The PDK used here is IHP SG13G2 with a modified .lib file: the timing, capacitance and power values were changed, while the .lef, .gds and wire RC files are unchanged. All results below are for the modified .lib, and differ from what the original PDK gives.

File: config.mk
export PLATFORM = ihp-sg13g2
export DESIGN_NAME = keypad_encoder
export DESIGN_NICKNAME = d
export VERILOG_FILES = /design/src/rtl/microwave_pkg.sv /design/src/rtl/sync_2ff.sv /design/src/rtl/keypad_encoder.sv
export SDC_FILE = /design/constraint.sdc
export NUM_CORES = 1
export LEC_CHECK = 0
export BUFFER_PORTS_ARGS = -buffer_cell sg13g2_buf_2
export CORE_UTILIZATION = 30
export DETAILED_ROUTE_END_ITERATION = 6
export HOLD_SLACK_MARGIN = 0.12
export LIB_FILES = /design/modified/sg13g2_stdcell_typ_1p20V_25C.lib
export PLACE_DENSITY = 0.48
export RECOVER_POWER = 25
export SYNTH_ARGS = -nofsm -noshare
export SYNTH_HDL_FRONTEND = slang
export SYNTH_SLANG_ARGS = --single-unit
File: constraint.sdc
create_clock -name clock -period 2.8 [get_ports clock]
set_input_delay 0.14 -clock clock [delete_from_list [all_inputs] [get_ports clock]]
set_output_delay 0.14 -clock clock [all_outputs]
set_load 0.01 [all_outputs]
File: src/rtl/microwave_pkg.sv
`default_nettype none
// ============================================================================
//  Module      : microwave_pkg
//  Description : Shared types, widths and helpers for the microwave
//                time-entry front end (keypad FSM states, key/digit widths,
//                one-hot to BCD conversion).
//  Revision    : 1.0  initial release
// ============================================================================
package microwave_pkg;

  localparam int KEY_W   = 10;
  localparam int DIGIT_W = 4;

  typedef enum logic [2:0] {
    ST_IDLE     = 3'd0,
    ST_DEBOUNCE = 3'd1,
    ST_LOAD     = 3'd2,
    ST_HOLD     = 3'd3,
    ST_RELEASE  = 3'd4
  } state_t;

  // Bit i of a one-hot key vector maps to BCD digit i. Only one-hot values
  // reach this function, so the result is always 0-9.
  function automatic logic [DIGIT_W-1:0] onehot_to_bcd(input logic [KEY_W-1:0] i_onehot);
    logic [DIGIT_W-1:0] w_bcd;
    w_bcd = '0;
    for (int i = 0; i < KEY_W; i++) begin
      if (i_onehot[i]) w_bcd = DIGIT_W'(i);
    end
    return w_bcd;
  endfunction

endpackage
`default_nettype wire

File: src/rtl/sync_2ff.sv
`default_nettype none
// ============================================================================
//  Module      : sync_2ff
//  Description : Two-flop synchronizer for asynchronous level inputs,
//                parameterized width, synchronous active-high clear.
//  Revision    : 1.0  initial release
// ============================================================================
module sync_2ff #(
  parameter int WIDTH = 1
) (
  input  logic             clk,
  input  logic             rst,
  input  logic [WIDTH-1:0] i_d,
  output logic [WIDTH-1:0] o_q
);

  logic [WIDTH-1:0] r_meta;
  logic [WIDTH-1:0] r_sync;

  // Two back-to-back flops give the first stage a full cycle to resolve.
  always_ff @(posedge clk) begin
    if (rst) begin
      r_meta <= '0;
      r_sync <= '0;
    end else begin
      r_meta <= i_d;
      r_sync <= r_meta;
    end
  end

  assign o_q = r_sync;

endmodule
`default_nettype wire

File: src/rtl/keypad_encoder.sv
`default_nettype none
// ============================================================================
//  Module      : keypad_encoder
//  Description : Debounces ten one-hot digit keys and emits one BCD digit
//                with a single active-low load strobe per press.
//  Revision    : 1.0  initial release
// ============================================================================
module keypad_encoder
  import microwave_pkg::*;
#(
  parameter int DEBOUNCE_CYCLES = 20,
  parameter int CNT_W           = 5
) (
  input  logic               clock,
  input  logic               clear,
  input  logic [KEY_W-1:0]   keys,
  input  logic               enable,
  input  logic               clear_entry,
  output logic [DIGIT_W-1:0] data_out,
  output logic               loadn,
  output logic               busy,
  output logic [1:0]         digit_count
);

  localparam logic [CNT_W-1:0] c_CNT_MAX = CNT_W'(DEBOUNCE_CYCLES - 1);

  logic [KEY_W-1:0]   w_k;
  state_t             r_state;
  logic [KEY_W-1:0]   r_latched;
  logic [CNT_W-1:0]   r_cnt;
  logic [DIGIT_W-1:0] r_data;
  logic               r_loadn;
  logic [1:0]         r_count;

  sync_2ff #(
    .WIDTH (KEY_W)
  ) u_key_sync (
    .clk (clock),
    .rst (clear),
    .i_d (keys),
    .o_q (w_k)
  );

  // Press/release FSM with debounce counter; loadn and data_out are
  // registered on the edge that enters LOAD so the strobe is glitch-free.
  always_ff @(posedge clock) begin
    if (clear) begin
      r_state   <= ST_IDLE;
      r_latched <= '0;
      r_cnt     <= '0;
      r_data    <= '0;
      r_loadn   <= 1'b1;
      r_count   <= '0;
    end else begin
      r_loadn <= 1'b1;
      case (r_state)
        ST_IDLE: begin
          if (enable && $onehot(w_k)) begin
            r_latched <= w_k;
            r_cnt     <= '0;
            r_state   <= ST_DEBOUNCE;
          end
        end
        ST_DEBOUNCE: begin
          if (!enable || (w_k != r_latched)) begin
            r_state <= ST_IDLE;
          end else if (r_cnt == c_CNT_MAX) begin
            r_state <= ST_LOAD;
            r_loadn <= 1'b0;
            r_data  <= onehot_to_bcd(r_latched);
            if (r_count != 2'd3) r_count <= r_count + 2'd1;
          end else begin
            r_cnt <= r_cnt + 1'b1;
          end
        end
        ST_LOAD: begin
          r_state <= ST_HOLD;
        end
        ST_HOLD: begin
          // Other keys pressed while the first is held are ignored.
          if (w_k == '0) begin
            r_cnt   <= '0;
            r_state <= ST_RELEASE;
          end
        end
        ST_RELEASE: begin
          if (w_k != '0) begin
            r_cnt   <= '0;
            r_state <= ST_HOLD;
          end else if (r_cnt == c_CNT_MAX) begin
            r_state <= ST_IDLE;
          end else begin
            r_cnt <= r_cnt + 1'b1;
          end
        end
        default: r_state <= ST_IDLE;
      endcase
      // Placed after the FSM so it overrides a simultaneous increment.
      if (clear_entry) r_count <= '0;
    end
  end

  assign data_out    = r_data;
  assign loadn       = r_loadn;
  assign busy        = (r_state != ST_IDLE);
  assign digit_count = r_count;

endmodule
`default_nettype wire

File: ihp-sg13g2_excerpts/config.mk
# Some lines of ihp-sg13g2/config.mk
# The design's config.mk overrides what is set with ?=.
export DONT_USE_CELLS += \
sg13g2_lgcp_1 \
sg13g2_sighold \
sg13g2_slgcp_1 \
sg13g2_dfrbp_2
export CORE_MARGIN ?= 17.5
export PLACE_DENSITY ?= 0.65
export MIN_ROUTING_LAYER    ?= Metal2
export MAX_ROUTING_LAYER    ?= Metal5
File: ihp-sg13g2_excerpts/tech.lef
# Some lines of ihp-sg13g2/lef/sg13g2_tech.lef
LAYER Metal2
  TYPE ROUTING ;
  DIRECTION VERTICAL ;
  PITCH 0.48 ;
  WIDTH 0.20 ;
END Metal2
LAYER Metal3
  TYPE ROUTING ;
  DIRECTION HORIZONTAL ;
  PITCH 0.42 ;
  WIDTH 0.20 ;
END Metal3
LAYER Metal4
  TYPE ROUTING ;
  DIRECTION VERTICAL ;
  PITCH 0.48 ;
  WIDTH 0.20 ;
END Metal4
LAYER Metal5
  TYPE ROUTING ;
  DIRECTION HORIZONTAL ;
  PITCH 0.42 ;
  WIDTH 0.20 ;
END Metal5
# Some lines of ihp-sg13g2/lef/sg13g2_stdcell.lef
SITE CoreSite
  CLASS CORE ;
  SIZE 0.48 BY 3.78 ;
END CoreSite
File: ihp-sg13g2_excerpts/setRC.tcl
# Some lines of ihp-sg13g2/setRC.tcl
# kohm/um and pF/um, for estimates until the routed wires are extracted.
set_layer_rc -layer Metal2 -resistance 2.53519E-03 -capacitance 1.69121E-04
set_layer_rc -layer Metal3 -resistance 1.54329E-03 -capacitance 1.82832E-04
set_layer_rc -layer Metal4 -resistance 6.31424E-04 -capacitance 1.66454E-04
set_layer_rc -layer Metal5 -resistance 6.84051E-04 -capacitance 8.57431E-05
set_wire_rc -signal -resistance 2.07259E-03 -capacitance 1.73072E-04
set_wire_rc -clock -resistance 2.48603E-03 -capacitance 1.44812E-04
File: ihp-sg13g2_excerpts/modified/cells.lib
/* modified .lib (not the original values) */
/* Excerpt of the modified library that the flow read. Cells: for some kinds of gate, the type with
   the most instances after synthesis of run 1. It also covers part of the worst setup path after
   layout of run 1. Some of that path's arcs have their delay table, with only the index points near
   the path's slews and loads. Where several tables fit an arc's edges, the slowest sets its delay;
   tables that set no delay on this path are left out. The other tables are samples, cut to their
   first index points. Everything else is left out. */
/* /design/modified/sg13g2_stdcell_typ_1p20V_25C.lib (modified) */
library (sg13g2_stdcell_typ_1p20V_25C) {
  delay_model : table_lookup;
  capacitive_load_unit (1,pf);
  leakage_power_unit : "1pW";
  time_unit : "1ns";
  voltage_unit : "1V";
  nom_voltage : 1.2;
  power_lut_template (POWER_7x7ds1) {
    variable_1 : input_transition_time;
    variable_2 : total_output_net_capacitance;
  }
  lu_table_template (TIMING_DELAY_7x7ds1) {
    variable_1 : input_net_transition;
    variable_2 : total_output_net_capacitance;
  }
  power_lut_template (passive_POWER_7x1ds1) {
    variable_1 : input_transition_time;
  }
  cell (sg13g2_a21oi_1) {
    area : 9.072;
    cell_leakage_power : 75.5548;
    pin (Y) {
      direction : "output";
      function : "!((A1*A2)+B1)";
    }
    pin (A1) {
      direction : "input";
      capacitance : 0.00274267;
    }
    pin (A2) {
      direction : "input";
      capacitance : 0.00277504;
    }
    pin (B1) {
      direction : "input";
      capacitance : 0.00261924;
    }
  }
  cell (sg13g2_a221oi_1) {
    area : 14.5152;
    pin (Y) {
      direction : "output";
      function : "!((A1*A2)+(B1*B2)+C1)";
      timing () {
        related_pin : "B1";
        timing_sense : negative_unate;
        timing_type : combinational;
        when : "(A1 * !A2 * B2 * !C1)";
        cell_fall (TIMING_DELAY_7x7ds1) {
          index_1 ("0.0186, 0.0966, 0.174, 0.3294");
          index_2 ("0.001, 0.0234, 0.039");
          values ( \
            "0.0562094, 0.172868, 0.252122", \
            "0.0949993, 0.224926, 0.304725", \
            "0.119691, 0.270871, 0.354798", \
            "0.154083, 0.344063, 0.441226" \
          );
        }
      }
    }
    pin (A1) {
      direction : "input";
      capacitance : 0.00269956;
    }
    pin (A2) {
      direction : "input";
      capacitance : 0.00273225;
    }
    pin (B1) {
      direction : "input";
      capacitance : 0.00266132;
    }
    pin (B2) {
      direction : "input";
      capacitance : 0.00274874;
    }
    pin (C1) {
      direction : "input";
      capacitance : 0.00259887;
    }
  }
  cell (sg13g2_and2_1) {
    area : 9.072;
    cell_leakage_power : 70.1811;
    pin (X) {
      direction : "output";
      function : "(A*B)";
      timing () {
        related_pin : "A";
        timing_sense : positive_unate;
        timing_type : combinational;
        cell_rise (TIMING_DELAY_7x7ds1) {
          index_1 ("0.0186, 0.0966");
          index_2 ("0.001, 0.0234");
          values ( \
            "0.0941424, 0.191816", \
            "0.139852, 0.238908" \
          );
        }
      }
    }
    pin (A) {
      direction : "input";
      capacitance : 0.00216118;
    }
    pin (B) {
      direction : "input";
      capacitance : 0.0021557;
    }
  }
  cell (sg13g2_buf_1) {
    area : 7.2576;
    cell_leakage_power : 123.555;
    pin (X) {
      direction : "output";
      function : "A";
    }
    pin (A) {
      direction : "input";
      capacitance : 0.00174281;
    }
  }
  cell (sg13g2_buf_2) {
    area : 9.072;
    pin (X) {
      direction : "output";
      function : "A";
      timing () {
        related_pin : "A";
        timing_sense : positive_unate;
        timing_type : combinational;
        cell_rise (TIMING_DELAY_7x7ds1) {
          index_1 ("0.174, 0.3294, 0.6408");
          index_2 ("0.001, 0.0468, 0.078, 0.1296");
          values ( \
            "0.135393, 0.218993, 0.269345, 0.352133", \
            "0.175711, 0.264175, 0.313706, 0.396013", \
            "0.231078, 0.330911, 0.379923, 0.461406" \
          );
        }
      }
    }
    pin (A) {
      direction : "input";
      capacitance : 0.00201683;
    }
  }
  cell (sg13g2_dfrbpq_1) {
    area : 48.9888;
    cell_leakage_power : 296.099;
    pin (Q) {
      direction : "output";
      function : "IQ";
      timing () {
        related_pin : "CLK";
        timing_sense : non_unate;
        timing_type : rising_edge;
        cell_rise (TIMING_DELAY_7x7ds1) {
          index_1 ("0.0186, 0.0966");
          index_2 ("0.0234, 0.039");
          values ( \
            "0.281376, 0.336387", \
            "0.329822, 0.38498" \
          );
        }
      }
    }
    pin (CLK) {
      direction : "input";
      capacitance : 0.00299125;
      internal_power () {
        rise_power (passive_POWER_7x1ds1) {
          index_1 ("0.0186, 0.0966");
          values ( \
            "0.0127038, 0.0122596" \
          );
        }
      }
    }
    pin (D) {
      direction : "input";
      capacitance : 0.00153319;
    }
    pin (RESET_B) {
      direction : "input";
      capacitance : 0.00549359;
    }
    ff (IQ,IQN) {
      clear : "RESET_B'";
      clocked_on : "CLK";
      next_state : "D";
    }
  }
  cell (sg13g2_inv_1) {
    area : 5.4432;
    cell_leakage_power : 46.6224;
    pin (Y) {
      direction : "output";
      function : "!(A)";
      timing () {
        related_pin : "A";
        timing_sense : negative_unate;
        timing_type : combinational;
        cell_rise (TIMING_DELAY_7x7ds1) {
          index_1 ("0.0186, 0.0966, 0.174");
          index_2 ("0.001, 0.0234, 0.039");
          values ( \
            "0.031464, 0.129892, 0.19605", \
            "0.0609451, 0.19489, 0.263683", \
            "0.0756727, 0.246376, 0.323193" \
          );
        }
      }
    }
    pin (A) {
      direction : "input";
      capacitance : 0.00278143;
    }
  }
  cell (sg13g2_mux2_1) {
    area : 18.144;
    cell_leakage_power : 251.266;
    pin (X) {
      direction : "output";
      function : "(!S*A0)+(S*A1)";
      timing () {
        related_pin : "S";
        timing_sense : negative_unate;
        timing_type : combinational;
        when : "(A0 * !A1)";
        cell_fall (TIMING_DELAY_7x7ds1) {
          index_1 ("0.0966, 0.174");
          index_2 ("0.001, 0.0234");
          values ( \
            "0.264868, 0.366515", \
            "0.29763, 0.399096" \
          );
        }
      }
      internal_power () {
        related_pin : "S";
        rise_power (POWER_7x7ds1) {
          index_1 ("0.0186, 0.0966");
          index_2 ("0.001, 0.0234, 0.039");
          values ( \
            "0.00825986, 0.00860621, 0.00863123", \
            "0.00817674, 0.00850552, 0.00855867" \
          );
        }
      }
    }
    pin (A0) {
      direction : "input";
      capacitance : 0.00266933;
    }
    pin (A1) {
      direction : "input";
      capacitance : 0.00276923;
    }
    pin (S) {
      direction : "input";
      capacitance : 0.0048483;
    }
  }
  cell (sg13g2_nand2b_1) {
    area : 9.072;
    cell_leakage_power : 64.309;
    pin (Y) {
      direction : "output";
      function : "!(!A_N*B)";
      timing () {
        related_pin : "A_N";
        timing_sense : positive_unate;
        timing_type : combinational;
        cell_rise (TIMING_DELAY_7x7ds1) {
          index_1 ("0.0186, 0.0966");
          index_2 ("0.001, 0.0234, 0.039");
          values ( \
            "0.0588616, 0.132846, 0.182025", \
            "0.0965484, 0.171178, 0.220568" \
          );
        }
      }
    }
    pin (A_N) {
      direction : "input";
      capacitance : 0.00179374;
    }
    pin (B) {
      direction : "input";
      capacitance : 0.0024203;
    }
  }
  cell (sg13g2_nor2b_1) {
    area : 9.072;
    cell_leakage_power : 97.6935;
    pin (Y) {
      direction : "output";
      function : "!(A+!B_N)";
      timing () {
        related_pin : "B_N";
        timing_sense : positive_unate;
        timing_type : combinational;
        cell_fall (TIMING_DELAY_7x7ds1) {
          index_1 ("0.0186, 0.0966");
          index_2 ("0.001, 0.0234");
          values ( \
            "0.102536, 0.196479", \
            "0.160643, 0.256641" \
          );
        }
      }
      internal_power () {
        related_pin : "B_N";
        rise_power (POWER_7x7ds1) {
          index_1 ("0.0186, 0.0966");
          index_2 ("0.001, 0.0234, 0.039");
          values ( \
            "0.00309975, 0.00321857, 0.00321009", \
            "0.00302897, 0.00318106, 0.00324762" \
          );
        }
      }
    }
    pin (A) {
      direction : "input";
      capacitance : 0.00263113;
    }
    pin (B_N) {
      direction : "input";
      capacitance : 0.00203934;
    }
  }
  cell (sg13g2_nor3_2) {
    area : 16.3296;
    pin (Y) {
      direction : "output";
      function : "!(A+B+C)";
      timing () {
        related_pin : "C";
        timing_sense : negative_unate;
        timing_type : combinational;
        cell_rise (TIMING_DELAY_7x7ds1) {
          index_1 ("0.0966, 0.174, 0.3294");
          index_2 ("0.001, 0.0468");
          values ( \
            "0.120978, 0.49214", \
            "0.145797, 0.5454", \
            "0.179895, 0.648686" \
          );
        }
      }
    }
    pin (A) {
      direction : "input";
      capacitance : 0.00518372;
    }
    pin (B) {
      direction : "input";
      capacitance : 0.00517662;
    }
    pin (C) {
      direction : "input";
      capacitance : 0.00501466;
    }
  }
  cell (sg13g2_o21ai_1) {
    area : 9.072;
    cell_leakage_power : 116.509;
    pin (Y) {
      direction : "output";
      function : "!((A1+A2)*B1)";
      timing () {
        related_pin : "A1";
        timing_sense : negative_unate;
        timing_type : combinational;
        cell_rise (TIMING_DELAY_7x7ds1) {
          index_1 ("0.0186, 0.0966, 0.174");
          index_2 ("0.001, 0.0234, 0.039");
          values ( \
            "0.0721888, 0.241517, 0.357463", \
            "0.102976, 0.276515, 0.392766", \
            "0.122995, 0.306466, 0.423143" \
          );
        }
      }
    }
    pin (A1) {
      direction : "input";
      capacitance : 0.00296696;
    }
    pin (A2) {
      direction : "input";
      capacitance : 0.00293973;
    }
    pin (B1) {
      direction : "input";
      capacitance : 0.00282447;
    }
  }
  cell (sg13g2_or2_1) {
    area : 9.072;
    cell_leakage_power : 70.0859;
    pin (X) {
      direction : "output";
      function : "(A+B)";
      timing () {
        related_pin : "A";
        timing_sense : positive_unate;
        timing_type : combinational;
        cell_rise (TIMING_DELAY_7x7ds1) {
          index_1 ("0.0186, 0.0966, 0.174");
          index_2 ("0.001, 0.0234");
          values ( \
            "0.114988, 0.249576", \
            "0.190802, 0.326457", \
            "0.239694, 0.377123" \
          );
        }
      }
    }
    pin (A) {
      direction : "input";
      capacitance : 0.00237;
    }
    pin (B) {
      direction : "input";
      capacitance : 0.00220524;
    }
  }
  cell (sg13g2_tiehi) {
    area : 7.2576;
    cell_leakage_power : 41.2269;
    pin (L_HI) {
      direction : "output";
      function : "1";
    }
  }
  cell (sg13g2_xnor2_1) {
    area : 14.5152;
    cell_leakage_power : 114.913;
    pin (Y) {
      direction : "output";
      function : "!(A^B)";
    }
    pin (A) {
      direction : "input";
      capacitance : 0.00567801;
    }
    pin (B) {
      direction : "input";
      capacitance : 0.00513919;
    }
  }
  cell (sg13g2_xor2_1) {
    area : 14.5152;
    pin (X) {
      direction : "output";
      function : "(A^B)";
      timing () {
        related_pin : "B";
        timing_sense : positive_unate;
        timing_type : combinational;
        when : "!A";
        cell_rise (TIMING_DELAY_7x7ds1) {
          index_1 ("0.0186, 0.0966, 0.174");
          index_2 ("0.001, 0.0234, 0.039, 0.0648");
          values ( \
            "0.101059, 0.274518, 0.394493, 0.594474", \
            "0.143338, 0.319729, 0.44072, 0.641207", \
            "0.172082, 0.348575, 0.469552, 0.670023" \
          );
        }
      }
    }
    pin (A) {
      direction : "input";
      capacitance : 0.00580272;
    }
    pin (B) {
      direction : "input";
      capacitance : 0.00518697;
    }
  }
}
(results with the modified .lib)
[After elaboration in Yosys (flattened, before gate mapping)]
Cells that the tools add are included.
Cells by class
  $add $sub $neg: 11
  bitwise gates (word level): 2
  equality and inequality tests: 13
  multiplexer cells: 23
  reductions and logical operators: 15
Operators with widths (number)
  two-way mux 4 bit: 8
  two-way mux 5 bit: 5
  one-hot mux 5 bit (4 select lines): 1
  two-way mux 3 bit: 6
  one-hot mux 3 bit (5 select lines): 1
  AND reduction 4 bit: 3
  adder 1 x 1 -> 2 bit: 5
  logical NOT 10 bit: 1
  inequality test 10 bit: 1
  nonzero test 10 bit: 1
  inequality test 2 bit, second input constant: 4
  adder 2 x 2 -> 3 bit: 2
  == test 3 x 2 -> 1 bit, second input constant: 2
  inequality test 3 bit, second input constant: 2
  adder 5 x 1 -> 5 bit, second input constant: 1
  == test 5 bit, second input constant: 1
  adder 3 x 3 -> 4 bit: 1
  adder 4 x 2 -> 4 bit: 1
  == test 4 x 1 -> 1 bit, second input constant: 1
  nonzero test 4 bit: 1
  == test 3 x 1 -> 1 bit, second input constant: 1
  == test 3 bit, second input constant: 1
  logical NOT 3 bit: 1
  AND reduction 3 bit: 1
  10 further kinds: 12
Word-level totals
  register bits: 45
  word-level logic and storage cells: 72

[Logic depth before layout (Yosys ltp)]
Gate-level depths: netlist of run 1.
  depth in word-level cells: 9
  depth in mapped cells: 9
  depth with buffers taken out: 7

[Cells and area by module]
Synthesis of run 1 repeated with hierarchy kept, for this count alone.
Second synthesis, totals
  cells, all modules: 231
  area total of the unflattened synthesis: 4296.4 sq um
Modules (own cells, without submodules)
  keypad_encoder: area each 2964.6 sq um, times used 1, sequential area each 1224.7 sq um, cells each 188
  sync_2ff: area each 1331.8 sq um, times used 1, sequential area each 979.8 sq um, cells each 43

[Worst setup path before layout of run 1]
Ideal clock, no wire load.
  kind: register to register
  start point: reg u_key_sync.r_sync[9], in the netlist u_key_sync.o_q[9]
  end point: reg r_cnt[1]
  data arrival time: 1.858 ns
  setup slack: 0.774 ns
  stages on the path, launching flop included: 9
  data required time: 2.632 ns
  period minus slack after synthesis: 2.026 ns
  library setup time: 0.168 ns
  path through: dfrbpq_1 buf_16 or4_1 or4_1 nand2b_1 a21oi_2 o21ai_1 a21oi_1 nor2b_1
Between the ends
  cells in the longest elaborated chain, start to end: 6
  elaborated cells on any way between the ends: 14
RTL lines
  from (decl): RTL line sync_2ff.sv:18  | logic [WIDTH-1:0] r_sync;
  from (signal assigned): RTL line sync_2ff.sv:27  | r_sync <= r_meta;
  adder 1 x 1 -> 2 bit (not written as such): RTL line keypad_encoder.sv:58  | if (enable && $onehot(w_k)) begin
  adder 4 x 2 -> 4 bit (not written as such): RTL line keypad_encoder.sv:58
  == test 4 x 1 -> 1 bit: RTL line keypad_encoder.sv:58
  logical AND 1 bit: RTL line keypad_encoder.sv:58
  inequality test 2 bit (no line)
  AND reduction 4 bit (no line)
  to (signal assigned): RTL line keypad_encoder.sv:73  | r_cnt <= r_cnt + 1'b1;
  to (signal assigned): RTL line keypad_encoder.sv:93  | r_cnt <= r_cnt + 1'b1;
  to (decl): RTL line keypad_encoder.sv:30  | logic [CNT_W-1:0] r_cnt;
Several ways; a longest one is shown, not always the timed one.
A chain may end at the register's enable or synchronous reset.

[Final worst setup path of run 1]
  start point: reg u_key_sync.r_sync[1], in the netlist u_key_sync.o_q[1]
  end point: reg r_latched[2]
Between the ends
  cells in the longest elaborated chain, start to end: 7
RTL lines
  adder 1 x 1 -> 2 bit (not written as such): RTL line keypad_encoder.sv:58
  adder 2 x 2 -> 3 bit (not written as such): RTL line keypad_encoder.sv:58
  adder 3 x 3 -> 4 bit (not written as such): RTL line keypad_encoder.sv:58
  adder 4 x 2 -> 4 bit (not written as such): RTL line keypad_encoder.sv:58
  == test 4 x 1 -> 1 bit: RTL line keypad_encoder.sv:58
  logical AND 1 bit: RTL line keypad_encoder.sv:58
  AND reduction 2 bit (no line)
  to (signal assigned): RTL line keypad_encoder.sv:59  | r_latched <= w_k;
  to (decl): RTL line keypad_encoder.sv:29  | logic [KEY_W-1:0] r_latched;
No other way between the ends.

[The excerpt's cells in the synthesized netlist of run 1]
Cells by type
  dfrbpq_1: number 45, area 2204.5 sq um
  nor2b_1: number 35, area 317.5 sq um
  a21oi_1: number 19, area 172.4 sq um
  mux2_1: number 14, area 254.0 sq um
  xnor2_1: number 13, area 188.7 sq um
  nand2b_1: number 13, area 117.9 sq um
  inv_1: number 8, area 43.5 sq um
  o21ai_1: number 7, area 63.5 sq um
  or2_1: number 7, area 63.5 sq um
  buf_1: number 5, area 36.3 sq um
  a221oi_1: number 4, area 58.1 sq um
  xor2_1: number 4, area 58.1 sq um
  buf_2: number 4, area 36.3 sq um
  nor3_2: number 1, area 16.3 sq um
  and2_1: number 1, area 9.1 sq um
  tiehi: number 1, area 7.3 sq um
  other types (16): number 57, area 576.9 sq um
  total: number 238, area 4223.8 sq um

[Worst setup path after layout of run 1, arc by arc]
With extracted wires. A load is pins plus wire; the timer also models wire resistance, so a delay can differ from the table's value at that load.
Launch
  kind: register to register
  launch clock arrival: 0.2640 ns
Arcs
  dfrbpq_1: timing arc CLK->Q, edge in and out rise->rise, wire delay to the input 0.0000 ns, input slew 0.0548 ns, fanout 5, load 0.0264 pF, cell delay 0.3143 ns, output arrival 0.5783 ns
  xor2_1: timing arc B->X, edge in and out rise->rise, wire delay to the input 0.0002 ns, input slew 0.1434 ns, fanout 2, load 0.0095 pF, cell delay 0.2279 ns, output arrival 0.8064 ns
  xor2_1: timing arc B->X, edge in and out rise->rise, wire delay to the input 0.0000 ns, input slew 0.1540 ns, fanout 5, load 0.0247 pF, cell delay 0.3510 ns, output arrival 1.1575 ns
  xnor2_1: timing arc B->Y, edge in and out rise->rise, wire delay to the input 0.0003 ns, input slew 0.3087 ns, fanout 1, load 0.0038 pF, cell delay 0.2114 ns, output arrival 1.3691 ns
  a221oi_1: timing arc B1->Y, edge in and out rise->fall, wire delay to the input 0.0000 ns, input slew 0.1432 ns, fanout 1, load 0.0057 pF, cell delay 0.1397 ns, output arrival 1.5089 ns
  nor3_2: timing arc C->Y, edge in and out fall->rise, wire delay to the input 0.0000 ns, input slew 0.1249 ns, fanout 3, load 0.0182 pF, cell delay 0.2729 ns, output arrival 1.7818 ns
  buf_2: timing arc A->X, edge in and out rise->rise, wire delay to the input 0.0002 ns, input slew 0.2713 ns, fanout 8, load 0.0496 pF, cell delay 0.2515 ns, output arrival 2.0335 ns
  mux2_1: timing arc S->X, edge in and out rise->fall, wire delay to the input 0.0004 ns, input slew 0.1263 ns, fanout 1, load 0.0042 pF, cell delay 0.2921 ns, output arrival 2.3260 ns
  nor2b_1: timing arc B_N->Y, edge in and out fall->fall, wire delay to the input 0.0000 ns, input slew 0.0628 ns, fanout 1, load 0.0035 pF, cell delay 0.1461 ns, output arrival 2.4722 ns
End of the path
  data arrival time: 2.4722 ns
  data required time: 2.9094 ns
  setup slack: 0.4373 ns

(results with the modified .lib)
==> results of run 1 <==
-- cells in the final DEF (no fill, tap or decap), drive strengths merged, types with 9 or more instances in the layout --
cell type    instances
buf                 50
dfrbpq              45
tiehi               45
nor2b               36
a21oi               20
mux2                14
nand2b              13
xnor2               13
dlygate4sd3         12
nand2               11
nor3                11
nor2                 9
inv                  9
-- per-stage QoR --
| step | setup slack [ps] | cells | util [%] | power [W] |
|---|---|---|---|---|
| after global routing | 104 | 332 | 36.7 | 0.00153 |
| after floorplan | 774 | 282 | - | 0.00117 |
| final | 437 | 332 | 36.7 | 0.00146 |
| after CTS | 166 | 328 | 36.6 | 0.00147 |
| after global placement | 33.1 | 304 | 33.8 | 0.00121 |
| after detailed placement | 5.63 | 304 | 33.8 | 0.00120 |
-- worst paths after layout --
kind | start | to | slack, ps
setup / recovery | u_key_sync.o_q[1] | r_latched[2] | 440
hold / removal | u_key_sync.r_meta[4] | u_key_sync.o_q[4] | 370
setup reg to reg | u_key_sync.o_q[1] | r_latched[2] | 440
hold reg to reg | u_key_sync.r_meta[4] | u_key_sync.o_q[4] | 370
-- layout make-up --
type	instances	area [sq um]
flip-flops and latches	45	2200
clock buffers	12	174
multi-input cells	171	1830
repair buffers	50	499
fillers	910	8750
tie cells	45	327
inverters	9	50.8
-- flip-flops by register name (all words and copies together) (netlist names) --
signal             count
r_state                3
data_out               4
u_key_sync.r_meta     10
u_key_sync.o_q        10
r_cnt                  5
loadn                  1
digit_count            2
r_latched             10
-- kinds of logic (layout without fill, tap and decap cells) --
family          Yosys count  in the layout
xor+xnor                 17             17
flops                    45             45
other cells               1             45
buf+inv                  21             71
simple gates            105            105
mux                      14             14
compound gates           35             35
-- power groups by stage --
stage / logic [W] / registers, W / clock network (W)
final: 0.000165 / 0.00104 / 0.000258
after global routing: 0.000188 / 0.00104 / 0.000302
after CTS: 0.000158 / 0.00104 / 0.000277
after detailed placement: 0.000149 / 0.00106 / 0
after global placement: 0.000149 / 0.00106 / 0
after floorplan: 0.000121 / 0.00105 / 0
-- worst max-delay path, stage by stage (launching register included) --
cell and delay, ps:
dfrbpq_1 310, xor2_1 230, xor2_1 350, xnor2_1 210
a221oi_1 140, nor3_2 270, buf_2 250, mux2_1 290
nor2b_1 150
-- timing repair --
| item | in CTS | in global routing |
|---|---|---|
| endpoints found under the hold margin | 13 | 0 |
| hold buffers | 12 | 0 |
| resized for setup | 1 | 1 |
| setup endpoints to repair | 2 | 5 |
| gates cloned | 0 | 0 |
| pin swaps | 0 | 1 |
| setup buffers | 0 | 4 |
-- cells in the mapped netlist (all sizes together) --
library cell | number | area, sq um
dfrbpq | 45 | 2200
nor2b | 36 | 330
a21oi | 20 | 187
mux2 | 14 | 254
nand2b | 13 | 118
xnor2 | 13 | 189
buf | 12 | 147
nand2 | 11 | 79.8
nor3 | 11 | 107
inv | 9 | 50.8
nor2 | 9 | 65.3
o21ai | 7 | 63.5
or2 | 7 | 63.5
nand3 | 5 | 45.4
nand4 | 5 | 54.4
a221oi | 4 | 58.1
xor2 | 4 | 58.1
a22oi | 3 | 32.5
nor4 | 3 | 32.7
or4 | 2 | 29.0
a21o | 1 | 12.7
and2 | 1 | 9.07
nand3b | 1 | 12.7
or3 | 1 | 12.7
tiehi | 1 | 7.26
-- layer usage --
| layer | track usage [%] | wire (um) | vias up |
|---|---|---|---|
| Metal5 | 0 | 0 | - |
| Metal4 | 0 | 47 | 0 |
| Metal3 | 6.09 | 2570 | 4 |
| Metal2 | 11.0 | 3880 | 689 |
| Metal1 | - | - | 985 |
==> impl_results.md, run 1 <==
* #FFs+latches synth at 45
* Worst slew margin at 85.5%
* Net Sw Frac at 16.8%
* Syn Area/Cell at 17.7 sq um
* Total CTS buffers at 9
* Fin Setup TNS at 0 ps
* Ports at 22
* Required time worst endpoint at 2910 ps
* VDD IR max at 2.04 mV
* Initial DRT Pass Iterations at 4
* Sink Count at 45
* Tcrit/Tclk final at 84.4%
* Outcome: finished clean
* Pwr/cell area at 288 nW/um^2
* Vias/cell at 5.05
* Area delta synth->final at 20.4%
* Initial antenna violation count at 0
* Slew @ Worst Pin at 365 ps
* PortBufs at 21
* Total global routing overflow at 0
* Syn Inst Count at 238
* Fmax at 423 MHz
* Leak at 402 nW
* First-pass GRT wire length at 10.9 mm
* Cell count of the worst reg-to-reg path at 8
* Drt total wl at 6.49 mm
* Compound-cell area share of the yosys netlist at 8.37%
* Share of cells above drive strength 1 at 9.94%
* Unique masters post-synth at 32
* CORE AREA at 13800 sq um
* Largest fanout on the critical path at 8
* Clk pwr share at 17.6%
* Fin Hold WS at 371 ps
* Final Critical Period at 2360 ps
* Multiplexer share of the synthesized area at 6.01%
* Setup violations, final at 0
* GR Util All Layers at 4.13%
* Switching power at 0.000246 W
* Ant. Diodes at 0
* Root Driver: buf_4
* Largest net degree at the start of global routing at 9
* Int Power at 0.00122 W
* Xor-xnor portion of the synthesized cell area at 5.84%
* Hold path cells at 1
* TritonCTS clock tree: done
* Sequential area share after synthesis at 52.2%
* Mapped Area at 4220 sq um
* Die area at 23600 sq um
* Clk pin slew, worst setup/hold paths at 50 ps
* Vias at 1678
* DRC violations left at 0
* Hold Crit Class: reg2reg
* Element type at the critical path end: flip-flop
* RSZ-0062 raised after global routing: false
* GPL Wtd Cong at 0.455
* Final net count at 345
* Skew final at 5.38 ps
* DIE WIDTH at 154 um
* Worst skew pair latency at 260 ps
* CTS Buffer Depth at 2
* Placed inst area at 4680 sq um
* Sequential power share at 71.1%
* Htree depth at 3
* Initial Util at 30.5%
* CP Class: reg2reg
* DR WL/cell at 19.6 um
* Largest family of logic cells by synthesized area: simple AND/OR/NAND/NOR gates
* Worst setup SP type: flip-flop
* Synthesis warning total at 1
* Row cnt at 31
* Violation count after the first detailed-routing iteration at 87
* Final HPWL DP at 4.83 mm
* Routed Antenna Nets at 0
* Vias in the first global route at 1785
* Die Ht at 154 um
* MaxCap Viol Count at 0
* Final hold viol count at 0
* Final instance area at 5080 sq um
* Well-Tap Cells at 0
* Arr. time, crit path at 2470 ps
* Max-fanout violation count at 0
* Max Slew Vio Count at 0
* Simple-gate share of the synthesized area at 22.7%
* Gate power share at 11.3%
Power figures use the tool's default switching activity.
==> run 2, diff against run 1 <==
==> constraint.sdc (replaced) <==
create_clock -name clock -period 2.4 [get_ports clock]
set_input_delay 0.12 -clock clock [delete_from_list [all_inputs] [get_ports clock]]
set_output_delay 0.12 -clock clock [all_outputs]
set_load 0.01 [all_outputs]
(results with the modified .lib)
==> run 2 against run 1 <==
Flip-flop and latch count unchanged. Non-clock buffer count up 16. Largest cell class unchanged. Sequential power up 16%. Total power up 17%. Global-route usage about the same. First-iteration DRC count down 5.7%. Design area up 2.0%. Worst setup slack worse by 380 ps. Die area unchanged.
==> impl_results.md, run 2 (synthesis gave the netlist of run 1 again) <==
* Worst slew margin at 84.5% (-0.93 points)
* MaxCap Viol Count at 0 (unchanged)
* Tot Pwr at 0.00171 W (+17%)
* First-pass GRT wire length at 11.0 mm (+0.59%)
* CP Class: reg2reg
* Outcome: finished clean
* Vias at 1779 (+6.0%)
* Vias in the first global route at 1865 (+4.5%)
* Initial Util at 30.5% (unchanged)
* Most frequent cells in the layout: 45 x dfrbpq_1, 45 x tiehi, 40 x buf_1
* Final net count at 361 (+4.6%)
* Required time worst endpoint at 2500 ps (-410 ps)
* Worst setup SP type: flip-flop
* Share of cells above drive strength 1 at 8.91% (-1.0 points)
* Tcrit/Tclk final at 97.5% (+13 points)
* Leak at 400 nW (-0.52%)
* Well-Tap Cells at 0 (unchanged)
* Slew @ Worst Pin at 388 ps (+23.3 ps)
* Total global routing overflow at 0 (unchanged)
* Multi-input logic area at 1820 sq um (-0.60%)
* Fin worst setup slack at 59.6 ps (-378 ps)
* Metal2 WL at 3.81 mm (-1.7%)
* GPL Wtd Cong at 0.456 (+0.29%)
* CORE AREA at 13800 sq um (unchanged)
* Element type at the critical path end: flip-flop
* Row cnt at 31 (unchanged)
* Die Ht at 154 um (unchanged)
* Routed Antenna Nets at 0 (unchanged)
* VDD IR max at 2.74 mV (+35%)
* PortBufs at 21 (unchanged)
* Root Driver: buf_4
* DIE WIDTH at 154 um (unchanged)
* Ports at 22 (unchanged)
* DR WL Metal3 at 2.68 mm (+4.4%)
* GR Util All Layers at 4.14% (+0.0042 points)
* Largest fanout on the critical path at 6 (-2)
* Max Slew Vio Count at 0 (unchanged)
* Worst skew pair latency at 270 ps (about the same)
* Violation count after the first detailed-routing iteration at 82 (-5.7%)
* Sink Count at 45 (unchanged)
* Die area at 23600 sq um (unchanged)
* CTS Buffer Depth at 2 (unchanged)
* Initial DRT Pass Iterations at 4 (unchanged)
* Fmax at 427 MHz (+0.95%)
* WL Metal4 at 103 um (+120%)
* Pwr/cell area at 329 nW/um^2 (+14%)
* Skew final at 8.77 ps (+3.39 ps)
* Arr. time, crit path at 2440 ps (-30 ps)
* DR WL/cell at 19.0 um (-3.0%)
* Ant. Diodes at 0 (unchanged)
* Area delta synth->final at 22.8%
* Fin Setup TNS at 0 ps (unchanged)
* Initial antenna violation count at 0 (unchanged)
* Fillers at 907 (-0.33%)
* Setup violations, final at 0 (unchanged)
* TritonCTS clock tree: done
* Placed inst area at 4790 sq um (+2.3%)
* Htree depth at 3 (unchanged)
* Vias/cell at 5.11 (+1.1%)
* Clk pin slew, worst setup/hold paths at 50 ps (about the same)
* Largest net degree at the start of global routing at 9 (unchanged)
* Final Critical Period at 2340 ps (-22.3 ps)
* Sequential cell area at 2200 sq um (unchanged)
* Fin Hold WS at 368 ps (-3.08 ps)
* Max-fanout violation count at 0 (unchanged)
* Place WS at 131 ps (+125 ps)
* Total CTS buffers at 9 (unchanged)
* Final instance area at 5190 sq um (+2.0%)
* Drt total wl at 6.60 mm (+1.6%)
* Hold Crit Class: reg2reg
* Final hold viol count at 0 (unchanged)
* DRC violations left at 0 (unchanged)
* Final HPWL DP at 4.96 mm (+2.6%)
-- run 2: changes by cell type in the layout (fill, tap and decap cells not counted) --
cell,delta
nor4_2,-1
buf_1,+17
buf_2,-1
nor4_1,+1
-- run 2: critical path, stage by stage, from the launching register on --
cell	delay (ps)
dfrbpq_1	310
xor2_1	280
xor2_1	180
nor3_1	280
a221oi_1	200
nor3_2	270
buf_2	220
mux2_1	290
nor2b_1	150
-- run 2: where the power goes --
part	total [W]	internal, W	switching (W)
Sequential	0.00121	0.00120	0.0000111
Combinational	0.000205	0.0000970	0.000108
Clock	0.000296	0.000129	0.000166
-- run 2: per-layer routing --
| metal | GRT usage (%) | part of all wire, % |
|---|---|---|
| Metal3 | 6.28 | 41 |
| Metal5 | 0 | 0 |
| Metal2 | 10.7 | 58 |
| Metal4 | 0.0778 | 1.6 |
-- run 2: final timing paths --
path	startpoint	endpoint	slack, ps	cells past startpoint
setup reg to reg	u_key_sync.o_q[5]	r_latched[4]	60	8
hold / removal	u_key_sync.r_meta[2]	u_key_sync.o_q[2]	370	1
setup / recovery	u_key_sync.o_q[5]	r_latched[4]	60	8
hold reg to reg	u_key_sync.r_meta[2]	u_key_sync.o_q[2]	370	1
-- run 2: cell type report --
cell class                      instances  area share [%]
Clock buffer                           12            3.36
Sequential cell                        45            42.5
Tie cell                               45            6.30
Inverter                                9           0.979
Multi-Input combinational cell        171            35.0
Timing Repair Buffer                   66            11.8
-- run 2: what timing repair did --
action / 4_1_cts / 5_1_grt
gates resized for setup: 0 / 1
hold buffers: 12 / 0
setup buffers: 0 / 5
hold endpoints to repair: 14 / 0
setup endpoints to repair: 0 / 9
-- run 2: metrics by stage --
stage	util, %	cells
final	37.5	348
after global routing	37.5	348
after CTS	37.3	343
after detailed placement	34.6	319
after global placement	34.6	319
after floorplan	-	282
==> run 3, diff against run 2 <==
--- a/config.mk
+++ b/config.mk
@@ -6,11 +6,14 @@
 export NUM_CORES = 1
 export LEC_CHECK = 0
 export BUFFER_PORTS_ARGS = -buffer_cell sg13g2_buf_2
+export CELL_PAD_IN_SITES_DETAIL_PLACEMENT = 1
+export CELL_PAD_IN_SITES_GLOBAL_PLACEMENT = 2
 export CORE_UTILIZATION = 30
+export CTS_BUF_LIST = sg13g2_buf_2
 export DETAILED_ROUTE_END_ITERATION = 6
 export HOLD_SLACK_MARGIN = 0.12
 export LIB_FILES = /design/modified/sg13g2_stdcell_typ_1p20V_25C.lib
-export PLACE_DENSITY = 0.48
+export PLACE_DENSITY = 0.65
 export RECOVER_POWER = 25
 export SYNTH_ARGS = -nofsm -noshare
 export SYNTH_HDL_FRONTEND = slang
(results with the modified .lib)
==> run 3 against run 2 <==
Flip-flop and latch count stayed put. Die area stayed put. Core utilization is 0.62 points lower. Critical path type unchanged. Highest routed layer unchanged.
==> impl_results.md, run 3 (synthesis gave the netlist of run 1 again) <==
* Vias in the first global route at 1966 (+5.4%)
* Largest net degree at the start of global routing at 9 (unchanged)
* GR Util All Layers at 4.36% (+0.22 points)
* Fin Hold WS at 380 ps (+12.0 ps)
* Most frequent cells in the layout: 45 x dfrbpq_1, 45 x tiehi, 35 x buf_1
* Die Ht at 154 um (unchanged)
* Largest fanout on the critical path at 4 (-2)
* Fmax at 462 MHz (+8.1%)
* Worst skew pair latency at 300 ps (+30 ps)
* Layout Utilization at 36.9% (-0.62 points)
* Routed Antenna Nets at 0 (unchanged)
* GPL Wtd Cong at 0.459 (+0.61%)
* Sink Count at 45 (unchanged)
* Fin Setup TNS at 0 ps (unchanged)
* Switching power at 0.000283 W (-0.90%)
* Vias/cell at 5.07 (-0.84%)
* First-pass GRT wire length at 11.8 mm (+7.3%)
* RSZ-0062 raised after global routing: false
* Final Critical Period at 2170 ps (-175 ps)
* Hold Crit Class: reg2reg
* Placed cells at 319 (unchanged)
* Leak at 382 nW (-4.4%)
* Required time worst endpoint at 2540 ps (+40 ps)
* Arr. time, crit path at 2310 ps (-130 ps)
* Metal2 WL at 4.23 mm (+11%)
* Max Slew Vio Count at 0 (unchanged)
* Fin worst setup slack at 235 ps (+175 ps)
* Initial Util at 30.5% (unchanged)
* Worst slew margin at 85.7% (+1.2 points)
* Net Sw Frac at 17.5% (+0.75 points)
* Setup violations, final at 0 (unchanged)
* Place WS at 165 ps (+34.2 ps)
* Sequential cell area at 2200 sq um (unchanged)
* Initial DRT Pass Iterations at 4 (unchanged)
* TritonCTS clock tree: done
* Final HPWL DP at 5.39 mm (+8.7%)
* Drt total wl at 6.96 mm (+5.5%)
* PortBufs at 21 (unchanged)
* Skew final at 12.0 ps (+3.24 ps)
* VDD IR max at 4.39 mV (+60%)
* Htree depth at 3 (unchanged)
* Ant. Diodes at 0 (unchanged)
* DR WL/cell at 20.1 um (+6.1%)
* Clk pwr share at 13.4% (-3.9 points)
* Final hold viol count at 0 (unchanged)
* Well-Tap Cells at 0 (unchanged)
* Area delta synth->final at 20.8%
* Multi-input logic area at 1820 sq um (unchanged)
* MaxCap Viol Count at 0 (unchanged)
* Non-filler instance count after layout at 346 (-0.57%)
* Outcome: finished clean
* DIE WIDTH at 154 um (unchanged)
* CORE AREA at 13800 sq um (unchanged)
* Total CTS buffers at 9 (unchanged)
* Int Power at 0.00134 W (-6.0%)
* Total global routing overflow at 0 (unchanged)
* CTS Buffer Depth at 2 (unchanged)
* Die area at 23600 sq um (unchanged)
* Sequential power share at 73.9% (+3.2 points)
* CP Class: reg2reg
* DR WL Metal3 at 2.71 mm (+1.1%)
* Row cnt at 31 (unchanged)
* Element type at the critical path end: flip-flop
* Clk pin slew, worst setup/hold paths at 80 ps (+30 ps)
* Initial antenna violation count at 0 (unchanged)
* Root Driver: buf_2
* DRC violations left at 0 (unchanged)
* Share of cells above drive strength 1 at 8.96% (+0.051 points)
* Fillers at 1006 (+11%)
* Max-fanout violation count at 0 (unchanged)
* Gate power share at 12.6% (+0.6 points)
* Tcrit/Tclk final at 90.2% (-7.3 points)
* Final net count at 359 (-0.55%)
* Ports at 22 (unchanged)
* Worst setup SP type: flip-flop
* Violation count after the first detailed-routing iteration at 72 (-12%)
* Pwr/cell area at 317 nW/um^2 (-3.5%)
* Slew @ Worst Pin at 358 ps (-30.0 ps)
* Vias at 1754 (-1.4%)
* WL Metal4 at 26 um (-75%)
[run 3: cell types whose count changed in the layout (fill, tap and decap cells not counted), sizes merged]
cell	change
buf	-5
inv	+3
[run 3: worst max-delay path: stages (launching register included)]
cell      delay [ps]
dfrbpq_1         320
xor2_1           280
xnor2_1          280
xnor2_1          200
a221oi_1         130
nor3_2           160
buf_1            200
mux2_1           310
nor2b_1          140
[run 3: repair_timing]
item / CTS / global route
setup buffers: 0 / 3
gates resized for setup: 0 / 2
endpoints found under the hold margin: 13 / 0
hold buffers: 12 / 0
endpoints found under the setup margin: 0 / 13
[run 3: path summary, 6_finish.rpt]
check                      end  slack, ps                  from  depth (start not counted)
max               r_latched[8]        230     u_key_sync.o_q[7]                          8
min          u_key_sync.o_q[2]        380  u_key_sync.r_meta[2]                          1
max reg2reg       r_latched[8]        230     u_key_sync.o_q[7]                          8
min reg2reg  u_key_sync.o_q[2]        380  u_key_sync.r_meta[2]                          1
[run 3: area by class of cell]
| cell class | count | share of cell area, % |
|---|---|---|
| Sequential cell | 45 | 43.2 |
| Tie cell | 45 | 6.40 |
| Clock inverter | 3 | 0.320 |
| Clock buffer | 9 | 1.60 |
| Multi-Input combinational cell | 171 | 35.6 |
| Inverter | 9 | 0.996 |
| Timing Repair Buffer | 64 | 11.8 |
[run 3: metal layers]
metal,part of all wire [%],global-route usage [%],up-vias
Metal1,-,-,1009
Metal2,61,11.7,737
Metal3,39,6.37,8
Metal4,0.37,0,0
Metal5,0,0,-
[run 3: metrics by stage]
stage | power, W | instance area [sq um]
floorplan | 0.00137 | 4540
global placement | 0.00142 | 4790
detailed placement | 0.00142 | 4790
CTS | 0.00164 | 5090
global route | 0.00170 | 5100
finish | 0.00162 | 5100
[run 3: power groups by stage]
stage	registers [W]	logic (W)	clock network, W
6_report	0.00120	0.000205	0.000218
5_1_grt	0.00119	0.000234	0.000267
4_1_cts	0.00120	0.000204	0.000237
3_5_place_dp	0.00123	0.000194	0
3_3_place_gp	0.00122	0.000194	0
2_1_floorplan	0.00122	0.000141	0
